<file path="src/rtl/cpu_pkg.sv">
// Shared semi-CPU definitions: instruction memory geometry and loader state encoding.
package cpu_pkg;

   localparam int unsigned IM_ADDR_W = 5;
   localparam int unsigned IM_DEPTH  = 32;

   localparam logic [2:0] LD_IDLE  = 3'd0;
   localparam logic [2:0] LD_COUNT = 3'd1;
   localparam logic [2:0] LD_DATA  = 3'd2;
   localparam logic [2:0] LD_CHECK = 3'd3;
   localparam logic [2:0] LD_DONE  = 3'd4;
   localparam logic [2:0] LD_ERROR = 3'd5;

endpackage

</file>
<file path="src/rtl/uart_rx.sv">
// 8N1 UART receiver: 2-FF synchroniser, 16x oversampling tick, mid-bit sampling.
module uart_rx #(
   parameter int unsigned CLK_HZ = 100_000_000,
   parameter int unsigned BAUD   = 115200
) (
   input  logic       clk,
   input  logic       reset,
   input  logic       rx,
   output logic [7:0] rx_data,
   output logic       rx_valid,
   output logic       rx_ferr
);

   localparam int unsigned DIV   = (CLK_HZ / (BAUD * 16) > 0) ? CLK_HZ / (BAUD * 16) : 1;
   localparam int unsigned DIV_W = (DIV > 1) ? $clog2(DIV) : 1;

   localparam logic [2:0] S_IDLE  = 3'd0;
   localparam logic [2:0] S_START = 3'd1;
   localparam logic [2:0] S_DATA  = 3'd2;
   localparam logic [2:0] S_STOP  = 3'd3;
   localparam logic [2:0] S_WAIT  = 3'd4;

   logic [1:0]       sync;
   logic             rx_s;
   logic [2:0]       st, st_nxt;
   logic [DIV_W-1:0] div_cnt, div_nxt;
   logic [3:0]       os_cnt, os_nxt;
   logic [2:0]       bit_cnt, bit_nxt;
   logic [7:0]       shreg, shreg_nxt;
   logic [7:0]       data_nxt;
   logic             valid_nxt, ferr_nxt;
   logic             tick;

   assign rx_s = sync[1];
   assign tick = (div_cnt == DIV_W'(DIV - 1));

   always_ff @(posedge clk or posedge reset) begin
      if (reset) begin
         sync     <= 2'b11;
         st       <= S_IDLE;
         div_cnt  <= '0;
         os_cnt   <= '0;
         bit_cnt  <= '0;
         shreg    <= '0;
         rx_data  <= '0;
         rx_valid <= 1'b0;
         rx_ferr  <= 1'b0;
      end else begin
         sync     <= {sync[0], rx};
         st       <= st_nxt;
         div_cnt  <= div_nxt;
         os_cnt   <= os_nxt;
         bit_cnt  <= bit_nxt;
         shreg    <= shreg_nxt;
         rx_data  <= data_nxt;
         rx_valid <= valid_nxt;
         rx_ferr  <= ferr_nxt;
      end
   end

   // Bit sampler: start re-checked at mid-bit, data/stop sampled every 16 ticks after
   always_comb begin
      st_nxt    = st;
      div_nxt   = tick ? '0 : div_cnt + DIV_W'(1);
      os_nxt    = tick ? os_cnt + 4'd1 : os_cnt;
      bit_nxt   = bit_cnt;
      shreg_nxt = shreg;
      data_nxt  = rx_data;
      valid_nxt = 1'b0;
      ferr_nxt  = 1'b0;
      case (st)
         S_IDLE: begin
            if (!rx_s) begin
               st_nxt  = S_START;
               os_nxt  = '0;
               div_nxt = '0;
            end
         end
         S_START: begin
            if (tick && os_cnt == 4'd7) begin
               os_nxt  = '0;
               bit_nxt = '0;
               st_nxt  = rx_s ? S_IDLE : S_DATA;
            end
         end
         S_DATA: begin
            if (tick && os_cnt == 4'd15) begin
               shreg_nxt = {rx_s, shreg[7:1]};
               if (bit_cnt == 3'd7) st_nxt = S_STOP;
               else                 bit_nxt = bit_cnt + 3'd1;
            end
         end
         S_STOP: begin
            if (tick && os_cnt == 4'd15) begin
               if (rx_s) begin
                  valid_nxt = 1'b1;
                  data_nxt  = shreg;
                  st_nxt    = S_IDLE;
               end else begin
                  ferr_nxt = 1'b1;
                  st_nxt   = S_WAIT;
               end
            end
         end
         S_WAIT: begin
            // a low stop bit must not be mistaken for the next start bit
            if (rx_s) st_nxt = S_IDLE;
         end
         default: st_nxt = S_IDLE;
      endcase
   end

endmodule

</file>
<file path="src/rtl/program_loader.sv">
// Serial program loader: framed UART bytes -> 32-bit words written into instruction memory.
module program_loader
   import cpu_pkg::*;
#(
   parameter int unsigned CLK_HZ = 100_000_000,
   parameter int unsigned BAUD   = 115200,
   parameter int unsigned ADDR_W = IM_ADDR_W,
   parameter int unsigned DEPTH  = IM_DEPTH
) (
   input  logic              clk,
   input  logic              reset,
   input  logic              rx,
   input  logic              load_start,
   output logic              im_we,
   output logic [ADDR_W-1:0] im_waddr,
   output logic [31:0]       im_wdata,
   output logic              loading,
   output logic              load_done,
   output logic              load_err,
   output logic [ADDR_W:0]   word_count
);

   localparam int unsigned CNT_W   = ADDR_W + 1;
   localparam logic [7:0]  DEPTH_B = 8'(DEPTH);

   logic [7:0]        rx_data;
   logic              rx_valid, rx_ferr;
   logic [2:0]        state, state_nxt;
   logic [CNT_W-1:0]  n_words, n_words_nxt;
   logic [1:0]        byte_k, byte_k_nxt;
   logic [23:0]       word_buf, word_buf_nxt;
   logic [7:0]        chk_acc, chk_acc_nxt;
   logic [CNT_W-1:0]  wc_nxt, wc_inc;
   logic              we_nxt, loading_nxt, done_nxt, err_nxt;
   logic [ADDR_W-1:0] waddr_nxt;
   logic [31:0]       wdata_nxt;

   uart_rx #(.CLK_HZ(CLK_HZ), .BAUD(BAUD)) u_uart_rx (
      .clk      (clk),
      .reset    (reset),
      .rx       (rx),
      .rx_data  (rx_data),
      .rx_valid (rx_valid),
      .rx_ferr  (rx_ferr)
   );

   assign wc_inc = word_count + CNT_W'(1);

   always_ff @(posedge clk or posedge reset) begin
      if (reset) begin
         state      <= LD_IDLE;
         n_words    <= '0;
         byte_k     <= '0;
         word_buf   <= '0;
         chk_acc    <= '0;
         word_count <= '0;
         im_we      <= 1'b0;
         im_waddr   <= '0;
         im_wdata   <= '0;
         loading    <= 1'b0;
         load_done  <= 1'b0;
         load_err   <= 1'b0;
      end else begin
         state      <= state_nxt;
         n_words    <= n_words_nxt;
         byte_k     <= byte_k_nxt;
         word_buf   <= word_buf_nxt;
         chk_acc    <= chk_acc_nxt;
         word_count <= wc_nxt;
         im_we      <= we_nxt;
         im_waddr   <= waddr_nxt;
         im_wdata   <= wdata_nxt;
         loading    <= loading_nxt;
         load_done  <= done_nxt;
         load_err   <= err_nxt;
      end
   end

   // Framing FSM and word packer; load_start overrides everything, including a same-cycle byte
   always_comb begin
      state_nxt    = state;
      n_words_nxt  = n_words;
      byte_k_nxt   = byte_k;
      word_buf_nxt = word_buf;
      chk_acc_nxt  = chk_acc;
      wc_nxt       = word_count;
      we_nxt       = 1'b0;
      waddr_nxt    = im_waddr;
      wdata_nxt    = im_wdata;
      loading_nxt  = loading;
      done_nxt     = load_done;
      err_nxt      = load_err;
      if (load_start) begin
         state_nxt    = LD_COUNT;
         byte_k_nxt   = '0;
         word_buf_nxt = '0;
         chk_acc_nxt  = '0;
         wc_nxt       = '0;
         loading_nxt  = 1'b1;
         done_nxt     = 1'b0;
         err_nxt      = 1'b0;
      end else begin
         case (state)
            LD_COUNT: begin
               if (rx_ferr) state_nxt = LD_ERROR;
               else if (rx_valid) begin
                  if (rx_data == 8'd0 || rx_data > DEPTH_B) state_nxt = LD_ERROR;
                  else begin
                     n_words_nxt = CNT_W'(rx_data);
                     state_nxt   = LD_DATA;
                  end
               end
            end
            LD_DATA: begin
               if (rx_ferr) state_nxt = LD_ERROR;
               else if (rx_valid) begin
                  chk_acc_nxt = chk_acc ^ rx_data;
                  byte_k_nxt  = byte_k + 2'd1;
                  case (byte_k)
                     2'd0: word_buf_nxt[7:0]   = rx_data;
                     2'd1: word_buf_nxt[15:8]  = rx_data;
                     2'd2: word_buf_nxt[23:16] = rx_data;
                     default: begin
                        we_nxt    = 1'b1;
                        waddr_nxt = word_count[ADDR_W-1:0];
                        wdata_nxt = {rx_data, word_buf};
                        wc_nxt    = wc_inc;
                        if (wc_inc == n_words) state_nxt = LD_CHECK;
                     end
                  endcase
               end
            end
            LD_CHECK: begin
               if (rx_ferr) state_nxt = LD_ERROR;
               else if (rx_valid) state_nxt = (rx_data == chk_acc) ? LD_DONE : LD_ERROR;
            end
            default: ;
         endcase
         if (state_nxt == LD_DONE) begin
            loading_nxt = 1'b0;
            done_nxt    = 1'b1;
         end
         if (state_nxt == LD_ERROR) begin
            loading_nxt = 1'b0;
            err_nxt     = 1'b1;
         end
      end
   end

endmodule

</file>
<file path="config.mk">
export PLATFORM = asap7
export DESIGN_NAME = program_loader
export DESIGN_NICKNAME = d
export VERILOG_FILES = /design/src/rtl/cpu_pkg.sv /design/src/rtl/uart_rx.sv /design/src/rtl/program_loader.sv
export SDC_FILE = /design/constraint.sdc
export NUM_CORES = 1
export LEC_CHECK = 0
export ABC_CLOCK_PERIOD_IN_PS = 262
export BUFFER_PORTS_ARGS = -buffer_cell BUFx2_ASAP7_75t_R
export CAP_MARGIN = 0
export CORE_MARGIN = 1
export CORE_UTILIZATION = 42
export CORNER = BC
export DETAILED_ROUTE_END_ITERATION = 10
export PLACE_DENSITY = 0.7
export RECOVER_POWER = 25
export SLEW_MARGIN = 20
export SYNTH_ARGS = -nofsm -noshare
export SYNTH_HDL_FRONTEND = slang
export SYNTH_HIERARCHICAL = 1
export SYNTH_MINIMUM_KEEP_SIZE = 0
export SYNTH_SLANG_ARGS = --single-unit
export TNS_END_PERCENT = 100
</file>
<file path="constraint.sdc">
# times in ps, capacitances in fF
create_clock -name clk -period 262 [get_ports clk]
set_clock_uncertainty 10 [all_clocks]
set_input_delay 13.1 -clock clk [delete_from_list [all_inputs] [get_ports clk]]
set_output_delay 13.1 -clock clk [all_outputs]
set_load 2 [all_outputs]
</file>
# Word level (Yosys, flattened, before mapping)
# Index checks and enable logic that the tools add are counted.
[op_classes]
reduce_logical = 27
magnitude_cmp = 1
addsub = 5
eq_ne = 26
bitwise = 5
mux = 71
[ops]
columns = ["operator", "n"]
rows = [
  ["2-to-1 mux 24 bit", 4],
  ["2-to-1 mux 3 bit", 21],
  ["2-to-1 mux 8 bit", 7],
  ["2-to-1 mux 6 bit", 8],
  ["AND reduction 4 bit", 5],
  ["2-to-1 mux 1 bit", 19],
  ["nonzero test 2 bit", 8],
  ["case mux 3 bit (5 select lines)", 1],
  ["adder 6 x 1 -> 6 bit (second input constant)", 2],
  ["== test 3 x 2 -> 1 bit (second input constant)", 4],
  ["== test 3 bit (second input constant)", 4],
  ["2-to-1 mux 4 bit", 3],
  ["inequality test 2 x 1 -> 1 bit (second input constant)", 6],
  ["2-to-1 mux 2 bit", 5],
  ["AND reduction 5 bit", 2],
  ["case mux 3 bit (3 select lines)", 1],
  ["== test 8 bit", 1],
  ["greater-than comparator 8 x 6 -> 1 bit (second input constant)", 1],
  ["logical NOT 8 bit", 1],
  ["case mux 4 bit (2 select lines)", 1],
  ["XOR 8 bit", 1],
  ["== test 3 x 1 -> 1 bit (second input constant)", 2],
  ["== test 6 bit", 1],
  ["== test 6 bit (second input constant)", 1],
  ["other kinds (19)", 26],
]
[totals]
ff_bits = 126
wordCells = 158
output_inout_bits = 47

# Depth between registers and ports, before layout
# Gate-level depths: netlist of the first run.
[depth]
depth_word = 12
mapped_depth = 9
ltp_nobuf = 8

# Modules after synthesis
# The synthesis of the first run kept the hierarchy.
[modules_own_cells]
columns = ["mod", "seq_area_each_um2", "cells_each", "n_inst", "area_per_inst_um2"]
rows = [
  ["program_loader", 34.117, 419, 1, 65.362],
  ["uart_rx", 13.647, 176, 1, 26.754],
]

# Least setup slack after synthesis of the first run
# OpenSTA, ideal clock, no wires.
[synth_timing]
path_type = "register to register"
start = "register u_uart_rx.rx_data[4]"
end = "register n_words[1]"
t_arrival_ps = 217.3
n_path_buf = 2
setup_time_ps = 14.7
path_stages_with_launch = 10
path_slack_ps = 20.1
period_less_slack_ps = 241.9
path_cell_list = "DFFASRHQNx1 INVx1 BUFx3 OR5x1 XOR2x2 NAND3x1 OR4x2 BUFx6f NAND2x1 OA21x2"
[synth_via]
elab_chain_len = 4
elab_cells_between_ends = 5
[synth_rtl]
columns = ["element", "line_no", "rtl"]
rows = [
  ["start: declaration", "uart_rx.sv:9", "output logic [7:0] rx_data,"],
  ["start signal: assignment", "uart_rx.sv:55", "rx_data <= data_nxt;"],
  ["greater-than comparator 8 x 6 -> 1 bit or logical NOT 8 bit (tied branches)", "program_loader.sv:107", "if (rx_data == 8'd0 || rx_data > DEPTH_B) state_nxt = LD_ERROR;"],
  ["logical OR 1 bit (*)", "program_loader.sv:107", ""],
  ["inverter 1 bit (no source line) (*)", "n/a", ""],
  ["AND reduction 5 bit (no source line) (*)", "n/a", ""],
  ["end signal: assignment", "program_loader.sv:65", "n_words <= n_words_nxt;"],
  ["end: declaration", "program_loader.sv:29", "logic [CNT_W-1:0] n_words, n_words_nxt;"],
]
# Mark *: on every way between the ends. The rest lies on a longest branch, timed or not.
# A chain may end at the register's enable or synchronous reset.

# Worst setup path in the final report of the first run
[layout_timing]
start = "register u_uart_rx.rx_data[3]"
end = "register n_words[2]"
# Same word-level chain as after synthesis.

==> impl_metrics.prom, run 1 <==
# TYPE chip_impl_metric gauge
chip_impl_metric{name="io_count",unit=""} 51
chip_impl_metric{name="hpwl",unit="µm"} 1067
chip_impl_info{name="synth-main-ff-cell",value="DFFASRHQNx1"} 1
chip_impl_metric{name="cts_max_level",unit=""} 4
chip_impl_metric{name="post-place-ws",unit="ps"} 31.52
chip_impl_metric{name="highest_clock_rate",unit="MHz"} 4289
chip_impl_metric{name="timing.final.setup_violations",unit=""} 0
chip_impl_info{name="rr_startpoint",value="u_uart_rx/rx_data[3]$_DFFE_PP0P_"} 1
chip_impl_metric{name="worst_slew_pin_slew",unit="ps"} 249.2
chip_impl_metric{name="first_global_vias",unit=""} 5308
chip_impl_metric{name="max-clock-path-buffers",unit=""} 2
chip_impl_metric{name="fin_worst_hold_slack",unit="ps"} 4.311
chip_impl_metric{name="clock_sink_count",unit=""} 126
chip_impl_metric{name="post_drt_wl_per_cell",unit="µm"} 1.665
chip_impl_metric{name="power.ir.vdd_worst",unit="mV"} 4.759
chip_impl_metric{name="arrival",unit="ps"} 269
chip_impl_metric{name="async_flop_share",unit="%"} 100.0
chip_impl_metric{name="final_max_slew_viol_count",unit=""} 0
chip_impl_metric{name="cell_count_of_the_worst_reg_to_reg_path",unit=""} 7
chip_impl_metric{name="ys_warn_count",unit=""} 33
chip_impl_metric{name="dieArea",unit="µm²"} 282.5
chip_impl_info{name="cts.root.buffer_cell",value="BUFx4"} 1
chip_impl_metric{name="route.detailed.drc",unit=""} 0
chip_impl_metric{name="syn-mean-instance-area",unit="µm²"} 0.1548
chip_impl_metric{name="chipWidth",unit="µm"} 16.81
chip_impl_metric{name="postSynthCellCount",unit=""} 595
chip_impl_metric{name="yosysSeqAreaShare",unit="%"} 51.85
chip_impl_metric{name="coreArea",unit="µm²"} 214.9
chip_impl_metric{name="fp-row-count",unit=""} 54
chip_impl_metric{name="drv.max_cap_violation_count",unit=""} 0
chip_impl_metric{name="chip_height",unit="µm"} 16.81
chip_impl_metric{name="drive_gt1_share",unit="%"} 34.50
chip_impl_info{name="worst_path_max_delay_cell",value="OR4x2"} 1
chip_impl_metric{name="detail_route.wirelength",unit="µm"} 1517
chip_impl_metric{name="synthesis.area",unit="µm²"} 92.12
chip_impl_metric{name="fin_crit_sh",unit="%"} 88.99
chip_impl_metric{name="power.density_cell_area",unit="nW/µm²"} 12470
chip_impl_metric{name="grt_max_degree",unit=""} 39
chip_impl_metric{name="final.min_clock_period",unit="ps"} 233.2
chip_impl_metric{name="clk-insertion-delay-late",unit="ps"} 61
chip_impl_metric{name="fin_area",unit="µm²"} 109.1
chip_impl_metric{name="clk_pin_slew_worst_paths",unit="ps"} 12
chip_impl_info{name="grt_setup_unrepaired",value="no"} 1
chip_impl_metric{name="globalRouteOverflowTotal",unit=""} 0
chip_impl_metric{name="detail-route-antenna-nets",unit=""} 0
chip_impl_metric{name="leakagePower",unit="nW"} 56.45
chip_impl_metric{name="hold_viol",unit=""} 0
chip_impl_info{name="timing.critical_path.cells",value="INVx1, OR5x1, XOR2x2, NAND3x1, OR4x2, NAND2x1, OA21x2"} 1
chip_impl_metric{name="layoutNonFillerInstCount",unit=""} 911
chip_impl_metric{name="design.final.nets",unit=""} 795
chip_impl_info{name="tritoncts",value="done"} 1
chip_impl_metric{name="yosys_register_bits",unit=""} 126
chip_impl_info{name="outcome",value="completed"} 1
chip_impl_metric{name="cts_buffers",unit=""} 17
chip_impl_metric{name="cts_setup_buffers",unit=""} 0
chip_impl_metric{name="grt_first_pass_wirelength",unit="µm"} 2505
chip_impl_metric{name="dpl.cell_count",unit=""} 865
chip_impl_metric{name="critPathMaxStageDelay",unit="ps"} 50
chip_impl_metric{name="timing.reg2reg.setup_slack",unit="ps"} 29
chip_impl_metric{name="n_antenna_cell",unit=""} 0
chip_impl_info{name="r2r_end",value="n_words[2]$_DFFE_PP0P_"} 1
chip_impl_metric{name="slew_margin_rel",unit="%"} 22.13
chip_impl_info{name="crit_path_start_kind",value="flop"} 1
chip_impl_metric{name="via_per_inst",unit=""} 6.328
chip_impl_info{name="hp-class",value="in2async"} 1
chip_impl_metric{name="finish.utilization",unit="%"} 50.74
chip_impl_info{name="cp_top_family",value="simple AND/OR/NAND/NOR gates"} 1
chip_impl_metric{name="globalplace.congestion",unit=""} 0.5625
chip_impl_info{name="worstSetupPathType",value="reg2reg"} 1
chip_impl_metric{name="report.power.total",unit="mW"} 1.360
chip_impl_metric{name="detailroute.via_count",unit=""} 5765
chip_impl_metric{name="areaGrowthSynthToFinish",unit="%"} 18.39
chip_impl_metric{name="grt_util_all_layers",unit="%"} 6.823
chip_impl_metric{name="post_dp_cell_area",unit="µm²"} 102.9
chip_impl_info{name="end_kind",value="flop"} 1
chip_impl_metric{name="crit_path_max_fanout",unit=""} 12
chip_impl_metric{name="critPathRequiredTime",unit="ps"} 298
chip_impl_metric{name="synth.distinct_cells",unit=""} 40
chip_impl_metric{name="initialDrtViolationCount",unit=""} 102
chip_impl_metric{name="start_util",unit="%"} 42.86
chip_impl_metric{name="setup_tns",unit="ps"} 0
chip_impl_metric{name="port_buffers",unit=""} 50
chip_impl_metric{name="timing.final.ws_setup",unit="ps"} 28.85
chip_impl_metric{name="drt_pass1_iterations",unit=""} 4
chip_impl_metric{name="critical_path_buf_inv_count",unit=""} 1
## cells by family after synthesis
kind of cell / synth area share (%)
XOR/XNOR: 4.194
AO/OA/AOI/OAI: 16.92
AND/OR/NAND/NOR: 19.03
other: 0.09497
flip-flops: 51.85
buffers and inverters: 7.914
## worst min-delay path: cells and delay by family
| kind | cells | cell delay [ps] |
|---|---|---|
| buffers and inverters | 6 | 81 |
## worst max path at each step
stage                                          start                   endpoint  slack [ps]  cells after the start
CTS                 u_uart_rx/rx_data[3]$_DFFE_PP0P_     n_words[2]$_DFFE_PP0P_          30                      7
finish              u_uart_rx/rx_data[3]$_DFFE_PP0P_     n_words[2]$_DFFE_PP0P_          29                      7
detailed placement         word_count[1]$_DFFE_PP0P_       load_err$_DFFE_PP0P_          32                      6
floorplan           u_uart_rx/rx_data[4]$_DFFE_PP0P_     n_words[1]$_DFFE_PP0P_          20                      9
global placement           word_count[1]$_DFFE_PP0P_       load_err$_DFFE_PP0P_          34                      6
global route             u_uart_rx/rx_ferr$_DFF_PP0_  word_count[2]$_DFFE_PP0P_          22                      9
## layer usage
layer	track usage, %	up-vias	wire, µm
M3	13.88	281	772
M1	-	2205	-
M7	0	-	0
M5	1.815	0	34
M2	15.74	3237	584
M6	0	0	0
M4	1.975	42	126
## cell type report
type                            count  area [µm²]
Sequential cell                   126       47.76
Tie cell                          126       5.511
Inverter                           81       3.601
Tap cell                          108       3.149
Clock buffer                       20       4.068
Multi-Input combinational cell    350       36.97
Fill cell                        1060       105.9
Clock inverter                     11      0.9914
Timing Repair Buffer               89       6.998
## cells in the final DEF, fill, tap and decap left out, drive strengths merged
cell / count
NOR2: 10
OR2: 15
OR4: 6
XNOR2: 16
TIEHI: 126
DFFASRHQN: 126
AND4: 4
BUF: 109
OA211: 25
XOR2: 8
AND5: 3
OA21: 60
AOI21: 26
AO32: 2
INV: 92
AOI221: 2
AND3: 24
OR3: 13
OR5: 4
AO21: 19
OAI22: 5
AND2: 21
NAND3: 4
NOR3: 1
NAND2: 79
AO31: 1
OAI21: 2
## synth_stat cells, types with 2 or more instances
cell	instances	area share, %
AND4x1	3	0.33
AND3x1	24	2.3
BUFx6f	6	0.95
AND2x2	20	1.9
INVx1	77	3.7
OAI22x1	5	0.79
NOR2x1	10	0.95
NAND2x1	78	7.4
XOR2x2	8	1.4
OR5x1	4	0.51
OA21x2	60	6.6
OR3x1	12	1.1
AOI221x1	2	0.44
AOI21x1	26	3.3
XNOR2x2	15	2.6
INVx2	4	0.25
OA211x2	25	3.2
AND5x2	3	0.95
AO21x1	18	1.7
NAND3x1	4	0.70
OAI21x1	2	0.25
OR2x2	14	1.3
AO32x1	2	0.25
TIEHIx1	2	0.095
BUFx3	14	1.3
OR4x1	5	0.55
BUFx2	13	1.0
BUFx12f	2	0.57
DFFASRHQNx1	126	52
## flip-flops by register name, indices dropped and copies added (netlist names), 4 cells and up
name               flops
u_uart_rx/os_cnt       4
im_waddr               5
n_words                6
u_uart_rx/shreg        8
u_uart_rx/rx_data      8
chk_acc                8
word_count             6
u_uart_rx/div_cnt      6
word_buf              24
im_wdata              32
## power by group
group / total [mW] / switching [mW] / internal [mW]
registers: 0.479 / 0.00536 / 0.474
logic: 0.0936 / 0.0590 / 0.0346
clock network: 0.787 / 0.324 / 0.463
total: 1.36 / 0.388 / 0.971
## timing repair
action / CTS / global route
hold endpoints to repair: 76 / 0
resized for setup: 0 / 0
hold buffers: 15 / 0
(Power assumes the default switching activity.)
==> inputs of run 2 (changes only) <==
==> constraint.sdc (replaced) <==
# times in ps, capacitances in fF
create_clock -name clk -period 262 [get_ports clk]
set_clock_uncertainty 10 [all_clocks]
set_input_delay 39.3 -clock clk [delete_from_list [all_inputs] [get_ports clk]]
set_output_delay 39.3 -clock clk [all_outputs]
set_load 2 [all_outputs]
==> run 2 against run 1 <==
Net effect:
- cell count fell by 0.66%
- sequential power about the same
- power shrank 1.5%
- critical endpoint is now load_err$_DFFE_PP0P_
- highest routed layer unchanged
==> impl_metrics.prom, run 2 (same netlist as run 1, synthesis figures left out) <==
# TYPE chip_impl_metric gauge
chip_impl_info{name="worstSetupPathType",value="reg2reg"} 1
chip_impl_metric{name="initialDrtViolationCount",unit=""} 126
chip_impl_metric{name="final_max_slew_viol_count",unit=""} 0
chip_impl_metric{name="drive_gt1_share",unit="%"} 34.00
chip_impl_info{name="final_cell_mix",value="DFFASRHQNx1 (126), TIEHIx1 (126), NAND2x1 (78), INVx1 (77)"} 1
chip_impl_info{name="hp-class",value="in2async"} 1
chip_impl_metric{name="io_count",unit=""} 51
chip_impl_metric{name="arrival",unit="ps"} 272
chip_impl_metric{name="internal_power",unit="µW"} 952.5
chip_impl_metric{name="globalplace.congestion",unit=""} 0.5573
chip_impl_metric{name="chip_height",unit="µm"} 16.81
chip_impl_metric{name="clock_sink_count",unit=""} 126
chip_impl_metric{name="timing.final.setup_violations",unit=""} 0
chip_impl_info{name="largest-register",value="im_wdata"} 1
chip_impl_metric{name="clk-insertion-delay-late",unit="ps"} 62
chip_impl_info{name="layout_top_registers",value="im_wdata x32, word_buf x24"} 1
chip_impl_metric{name="comb_power_share",unit="%"} 6.8
chip_impl_info{name="r2r_end",value="load_err$_DFFE_PP0P_"} 1
chip_impl_metric{name="timing.reg2reg.setup_slack",unit="ps"} 25
chip_impl_metric{name="dieArea",unit="µm²"} 282.5
chip_impl_metric{name="n_antenna_cell",unit=""} 0
chip_impl_metric{name="leakagePower",unit="nW"} 56.00
chip_impl_metric{name="cts_setup_buffers",unit=""} 0
chip_impl_metric{name="worst_slew_pin_slew",unit="ps"} 187.4
chip_impl_metric{name="post_dp_cell_area",unit="µm²"} 103.0
chip_impl_metric{name="detail_route.wirelength",unit="µm"} 1532
chip_impl_metric{name="layoutNonFillerInstCount",unit=""} 905
chip_impl_metric{name="power.density_cell_area",unit="nW/µm²"} 12350
chip_impl_metric{name="power.share.clock",unit="%"} 57.4
chip_impl_metric{name="post_drt_wl_per_cell",unit="µm"} 1.693
chip_impl_metric{name="final.min_clock_period",unit="ps"} 237.3
chip_impl_metric{name="drv.max_cap_violation_count",unit=""} 0
chip_impl_metric{name="highest_clock_rate",unit="MHz"} 4215
chip_impl_metric{name="grt_max_degree",unit=""} 34
chip_impl_metric{name="chipWidth",unit="µm"} 16.81
chip_impl_info{name="grt_setup_unrepaired",value="no"} 1
chip_impl_metric{name="fp-row-count",unit=""} 54
chip_impl_metric{name="coreArea",unit="µm²"} 214.9
chip_impl_info{name="cts.root.buffer_cell",value="BUFx4"} 1
chip_impl_metric{name="number_of_flip_flops_under_the_largest_register_name",unit=""} 32
chip_impl_metric{name="hold_viol",unit=""} 0
chip_impl_metric{name="grt_util_all_layers",unit="%"} 6.805
chip_impl_metric{name="design.final.nets",unit=""} 789
chip_impl_info{name="crit_path_start_kind",value="flop"} 1
chip_impl_metric{name="setup_tns",unit="ps"} 0
chip_impl_metric{name="cell_count_of_the_worst_reg_to_reg_path",unit=""} 6
chip_impl_metric{name="fin_crit_sh",unit="%"} 90.56
chip_impl_metric{name="fin_area",unit="µm²"} 108.5
chip_impl_metric{name="detail-route-antenna-nets",unit=""} 0
chip_impl_metric{name="dpl.cell_count",unit=""} 866
chip_impl_metric{name="crit_path_max_fanout",unit=""} 7
chip_impl_metric{name="power.ir.vdd_worst",unit="mV"} 3.775
chip_impl_metric{name="slew_margin_rel",unit="%"} 41.44
chip_impl_metric{name="max-clock-path-buffers",unit=""} 2
chip_impl_metric{name="switching_share",unit="%"} 28.89
chip_impl_metric{name="hpwl",unit="µm"} 1086
chip_impl_info{name="timing.critical_path.cells",value="OR4x1, OR2x2, XNOR2x1, OR5x1, AO21x1, AOI21x1"} 1
chip_impl_info{name="tritoncts",value="done"} 1
chip_impl_info{name="rr_startpoint",value="word_count[1]$_DFFE_PP0P_"} 1
chip_impl_metric{name="critPathRequiredTime",unit="ps"} 297
chip_impl_info{name="worst_path_max_delay_cell",value="DFFASRHQNx1"} 1
chip_impl_metric{name="areaGrowthSynthToFinish",unit="%"} 17.74
chip_impl_metric{name="clk_pin_slew_worst_paths",unit="ps"} 13
chip_impl_metric{name="route.detailed.drc",unit=""} 0
chip_impl_info{name="end_kind",value="flop"} 1
chip_impl_metric{name="drt_pass1_iterations",unit=""} 3
chip_impl_metric{name="cts_buffers",unit=""} 17
chip_impl_info{name="outcome",value="completed"} 1
chip_impl_metric{name="cts_max_level",unit=""} 4
chip_impl_metric{name="grt_first_pass_wirelength",unit="µm"} 2519
chip_impl_metric{name="first_global_vias",unit=""} 5240
chip_impl_metric{name="globalRouteOverflowTotal",unit=""} 0
chip_impl_metric{name="start_util",unit="%"} 42.86
chip_impl_metric{name="share_seq_of_total_power",unit="%"} 35.8
chip_impl_metric{name="via_per_inst",unit=""} 6.391
chip_impl_metric{name="port_buffers",unit=""} 50
chip_impl_metric{name="detailroute.via_count",unit=""} 5784
chip_impl_metric{name="power_switching",unit="µW"} 386.9
chip_impl_metric{name="critPathMaxStageDelay",unit="ps"} 63
run 2: stage by stage:
step | total power [mW] | setup slack, ps | utilization, % | hold WS [ps]
floorplan | 0.5586 | 20.08 | - | 19.33
global placement | 0.5781 | 29.96 | 47.93 | 21.81
detailed placement | 0.5787 | 30.29 | 47.93 | 21.88
CTS | 1.348 | 23.18 | 50.51 | 1.787
global route | 1.375 | 19.98 | 50.46 | 0.2898
finish | 1.339 | 24.74 | 50.46 | 0.2448
run 2: layout make-up:
cell class	instances	area, µm²
Clock buffer	20	3.951
Timing Repair Buffer	83	6.503
Tap cell	108	3.149
Tie cell	126	5.511
Sequential cell	126	47.76
Multi-Input combinational cell	350	36.97
Clock inverter	11	1.006
Inverter	81	3.601
Fill cell	1067	106.5
run 2: what timing repair did:
action                                 4_1_cts  5_1_grt
endpoints found under the hold margin       43        0
gates resized for setup                      0        0
hold buffers                                 8        0
run 2: worst max-delay path by stage:
stage	start	to	slack (ps)
after detailed placement	word_count[1]$_DFFE_PP0P_	load_err$_DFFE_PP0P_	30
after global placement	word_count[1]$_DFFE_PP0P_	load_err$_DFFE_PP0P_	30
final	word_count[1]$_DFFE_PP0P_	load_err$_DFFE_PP0P_	25
after CTS	word_count[1]$_DFFE_PP0P_	load_err$_DFFE_PP0P_	23
after global routing	word_count[1]$_DFFE_PP0P_	load_err$_DFFE_PP0P_	20
after floorplan	u_uart_rx/rx_data[4]$_DFFE_PP0P_	n_words[1]$_DFFE_PP0P_	20
run 2: power groups by stage:
stage / Sequential [mW] / Clock, mW / Combinational (mW)
3_5_place_dp: 0.489 / 0 / 0.0893
6_report: 0.479 / 0.769 / 0.0909
4_1_cts: 0.479 / 0.776 / 0.0922
3_3_place_gp: 0.489 / 0 / 0.0888
2_1_floorplan: 0.490 / 0 / 0.0684
5_1_grt: 0.480 / 0.798 / 0.0972
run 2: critical path: cells and delay by family, from the launching register on:
family | cells | cell delay, ps
flops | 1 | 63
compound gates | 2 | 28
simple gates | 3 | 103
xor+xnor | 1 | 15
run 2: metal layers:
metal / track usage, % / share of wire (%) / wire (µm) / vias up
M4: 1.822 / 6.9 / 105 / 44
M3: 13.83 / 52 / 790 / 246
M6: 0 / 0 / 0 / 0
M5: 2.190 / 2.5 / 38 / 0
M7: 0 / 0 / 0 / -
M1: - / - / - / 2193
M2: 15.51 / 39 / 597 / 3301
==> inputs of run 3 (changes only) <==
--- a/config.mk
+++ b/config.mk
@@ -8,11 +8,13 @@
 export ABC_CLOCK_PERIOD_IN_PS = 262
 export BUFFER_PORTS_ARGS = -buffer_cell BUFx2_ASAP7_75t_R
 export CAP_MARGIN = 0
+export CELL_PAD_IN_SITES_DETAIL_PLACEMENT = 1
+export CELL_PAD_IN_SITES_GLOBAL_PLACEMENT = 1
 export CORE_MARGIN = 1
 export CORE_UTILIZATION = 42
 export CORNER = BC
 export DETAILED_ROUTE_END_ITERATION = 10
-export PLACE_DENSITY = 0.7
+export PLACE_DENSITY = 0.8
 export RECOVER_POWER = 25
 export SLEW_MARGIN = 20
 export SYNTH_ARGS = -nofsm -noshare
==> run 3 against run 2 <==
Net effect:
- final area is 1.2% higher
- sequential power hardly changed
- clock power is 2% higher
- first-iteration DRC count is 21% higher
- via count is 2.3% higher
- cell count is 0.22% higher
- combinational power is 3.0% higher
- register-to-register slack hardly changed
- count of clock-buffer cells in the layout is 2 lower
- routed wire length is 13% higher
- hold slack better by 3.7 ps
- global-route usage is 0.88 points higher
==> impl_metrics.prom, run 3 (same netlist as run 1, synthesis figures left out) <==
# TYPE chip_impl_metric gauge
chip_impl_metric{name="critPathRequiredTime",unit="ps"} 298
chip_impl_metric{name="globalplace.congestion",unit=""} 0.5865
chip_impl_info{name="r2r_end",value="load_err$_DFFE_PP0P_"} 1
chip_impl_metric{name="io_count",unit=""} 51
chip_impl_metric{name="filler_cell_count",unit=""} 1387
chip_impl_metric{name="regArea",unit="µm²"} 47.76
chip_impl_metric{name="grt_max_degree",unit=""} 32
chip_impl_metric{name="final.min_clock_period",unit="ps"} 236.2
chip_impl_info{name="final_cell_mix",value="DFFASRHQNx1 (126), TIEHIx1 (126), NAND2x1 (78), INVx1 (77), BUFx2 (61)"} 1
chip_impl_info{name="largest-register",value="im_wdata"} 1
chip_impl_metric{name="chipWidth",unit="µm"} 16.81
chip_impl_metric{name="route.detailed.drc",unit=""} 0
chip_impl_metric{name="share_seq_of_total_power",unit="%"} 35.3
chip_impl_metric{name="power.share.clock",unit="%"} 57.8
chip_impl_info{name="rr_startpoint",value="word_count[1]$_DFFE_PP0P_"} 1
chip_impl_metric{name="routed-wl-m4",unit="µm"} 103
chip_impl_info{name="end_kind",value="flop"} 1
chip_impl_metric{name="multi_input_area",unit="µm²"} 36.97
chip_impl_metric{name="detail_route.wirelength",unit="µm"} 1737
chip_impl_metric{name="switching_share",unit="%"} 31.66
chip_impl_info{name="worstSetupPathType",value="reg2reg"} 1
chip_impl_metric{name="cts_max_level",unit=""} 4
chip_impl_metric{name="via_per_inst",unit=""} 6.525
chip_impl_metric{name="number_of_flip_flops_under_the_largest_register_name",unit=""} 32
chip_impl_metric{name="drv.max_cap_violation_count",unit=""} 0
chip_impl_metric{name="worst_slew_pin_slew",unit="ps"} 172.6
chip_impl_metric{name="first_global_vias",unit=""} 5632
chip_impl_metric{name="dpl.cell_count",unit=""} 866
chip_impl_metric{name="power.ir.vdd_worst",unit="mV"} 4.876
chip_impl_metric{name="design.final.nets",unit=""} 790
chip_impl_metric{name="internal_power",unit="µW"} 928.1
chip_impl_metric{name="crit_path_max_fanout",unit=""} 7
chip_impl_info{name="tritoncts",value="done"} 1
chip_impl_metric{name="power_switching",unit="µW"} 429.9
chip_impl_info{name="worst_path_max_delay_cell",value="DFFASRHQNx1"} 1
chip_impl_metric{name="fin_crit_sh",unit="%"} 90.15
chip_impl_metric{name="wl_m2",unit="µm"} 647
chip_impl_metric{name="clk_pin_slew_worst_paths",unit="ps"} 13
chip_impl_metric{name="post-place-ws",unit="ps"} 30.13
chip_impl_info{name="grt_setup_unrepaired",value="no"} 1
chip_impl_metric{name="setup_tns",unit="ps"} 0
chip_impl_metric{name="n_antenna_cell",unit=""} 0
chip_impl_metric{name="cts_setup_buffers",unit=""} 0
chip_impl_metric{name="detail-route-antenna-nets",unit=""} 0
chip_impl_metric{name="coreArea",unit="µm²"} 214.9
chip_impl_metric{name="leakagePower",unit="nW"} 56.03
chip_impl_metric{name="areaGrowthSynthToFinish",unit="%"} 19.12
chip_impl_metric{name="grt_util_all_layers",unit="%"} 7.688
chip_impl_metric{name="hold_viol",unit=""} 0
chip_impl_metric{name="grt_first_pass_wirelength",unit="µm"} 2812
chip_impl_info{name="outcome",value="completed"} 1
chip_impl_metric{name="detailroute.via_count",unit=""} 5918
chip_impl_info{name="timing.critical_path.cells",value="OR4x1, OR2x2, XNOR2x1, OR5x1, AO21x1, AOI21x1"} 1
chip_impl_metric{name="cell_count_of_the_worst_reg_to_reg_path",unit=""} 6
chip_impl_metric{name="globalRouteOverflowTotal",unit=""} 0
chip_impl_metric{name="clock_sink_count",unit=""} 126
chip_impl_info{name="layout_top_registers",value="im_wdata x32, word_buf x24"} 1
chip_impl_metric{name="max-clock-path-buffers",unit=""} 2
chip_impl_metric{name="routed-wl-m3",unit="µm"} 952
chip_impl_info{name="hp-class",value="in2async"} 1
chip_impl_metric{name="initialDrtViolationCount",unit=""} 152
chip_impl_metric{name="final_max_slew_viol_count",unit=""} 0
chip_impl_metric{name="timing.reg2reg.setup_slack",unit="ps"} 26
chip_impl_metric{name="power.density_cell_area",unit="nW/µm²"} 12380
chip_impl_metric{name="cts_buffers",unit=""} 17
chip_impl_metric{name="slew_margin_rel",unit="%"} 46.06
chip_impl_metric{name="hpwl",unit="µm"} 1257
chip_impl_metric{name="dieArea",unit="µm²"} 282.5
chip_impl_metric{name="highest_clock_rate",unit="MHz"} 4234
chip_impl_info{name="crit_path_start_kind",value="flop"} 1
chip_impl_metric{name="timing.final.ws_setup",unit="ps"} 25.81
chip_impl_metric{name="port_buffers",unit=""} 50
chip_impl_info{name="cts.root.buffer_cell",value="BUFx4"} 1
chip_impl_metric{name="fp-row-count",unit=""} 54
chip_impl_metric{name="layoutNonFillerInstCount",unit=""} 907
chip_impl_metric{name="finish.utilization",unit="%"} 51.05
chip_impl_metric{name="timing.final.setup_violations",unit=""} 0
chip_impl_metric{name="drt_pass1_iterations",unit=""} 2
chip_impl_metric{name="critPathMaxStageDelay",unit="ps"} 61
chip_impl_metric{name="comb_power_share",unit="%"} 6.9
chip_impl_metric{name="arrival",unit="ps"} 272
chip_impl_metric{name="chip_height",unit="µm"} 16.81
chip_impl_metric{name="post_drt_wl_per_cell",unit="µm"} 1.915
chip_impl_metric{name="drive_gt1_share",unit="%"} 34.17
chip_impl_metric{name="start_util",unit="%"} 42.86
chip_impl_metric{name="clk-insertion-delay-late",unit="ps"} 62
[run 3: layout make-up]
type | instances | share of cell area [%]
Tie cell | 126 | 5.023
Timing Repair Buffer | 84 | 6.046
Sequential cell | 126 | 43.53
Inverter | 81 | 3.282
Clock buffer | 18 | 3.229
Multi-Input combinational cell | 350 | 33.70
Tap cell | 108 | 2.870
Clock inverter | 14 | 2.325
[run 3: how the worst max path moves through the flow]
stage                                startpoint                   endpoint  slack [ps]  cells after the start
6_report              word_count[1]$_DFFE_PP0P_       load_err$_DFFE_PP0P_          26                      6
5_1_grt               word_count[1]$_DFFE_PP0P_       load_err$_DFFE_PP0P_          19                      6
4_1_cts               word_count[1]$_DFFE_PP0P_       load_err$_DFFE_PP0P_          26                      6
3_5_place_dp                 state[1]$_DFF_PP0_  word_count[1]$_DFFE_PP0P_          30                      7
3_3_place_gp          word_count[1]$_DFFE_PP0P_       load_err$_DFFE_PP0P_          35                      6
2_1_floorplan  u_uart_rx/rx_data[4]$_DFFE_PP0P_     n_words[1]$_DFFE_PP0P_          20                      9
[run 3: power groups by stage]
stage               clock network [mW]  logic [mW]  registers (mW)
floorplan                            0      0.0684           0.490
global placement                     0      0.0895           0.489
CTS                              0.791      0.0937           0.479
global route                     0.817       0.100           0.480
finish                           0.785      0.0936           0.479
detailed placement                   0      0.0907           0.490
[run 3: layer usage]
| layer | track usage, % | up-vias | part of all wire (%) |
|---|---|---|---|
| M5 | 1.988 | 0 | 2.0 |
| M4 | 2.003 | 39 | 5.9 |
| M7 | 0 | - | 0 |
| M1 | - | 2195 | - |
| M6 | 0 | 0 | 0 |
| M3 | 16.65 | 240 | 55 |
| M2 | 16.73 | 3444 | 37 |
[run 3: worst max-delay path: cells and delay by family, from the launching register on]
kind | cells | cell delay, ps
flops | 1 | 61
xor+xnor | 1 | 15
simple gates | 3 | 103
compound gates | 2 | 28
[run 3: per-stage QoR]
stage / instance area [µm²] / hold WS (ps) / total power, mW
CTS: 109.7 / 1.797 / 1.364
floorplan: 97.54 / 19.33 / 0.5586
global route: 109.7 / 3.072 / 1.396
finish: 109.7 / 3.900 / 1.358
detailed placement: 103.0 / 22.08 / 0.5804
global placement: 103.0 / 21.76 / 0.5790
[run 3: timing repair]
action | 4_1_cts | 5_1_grt
endpoints found under the setup margin | 0 | 0
resized for setup | 0 | 0
hold buffers | 8 | 1
endpoints found under the hold margin | 36 | 1
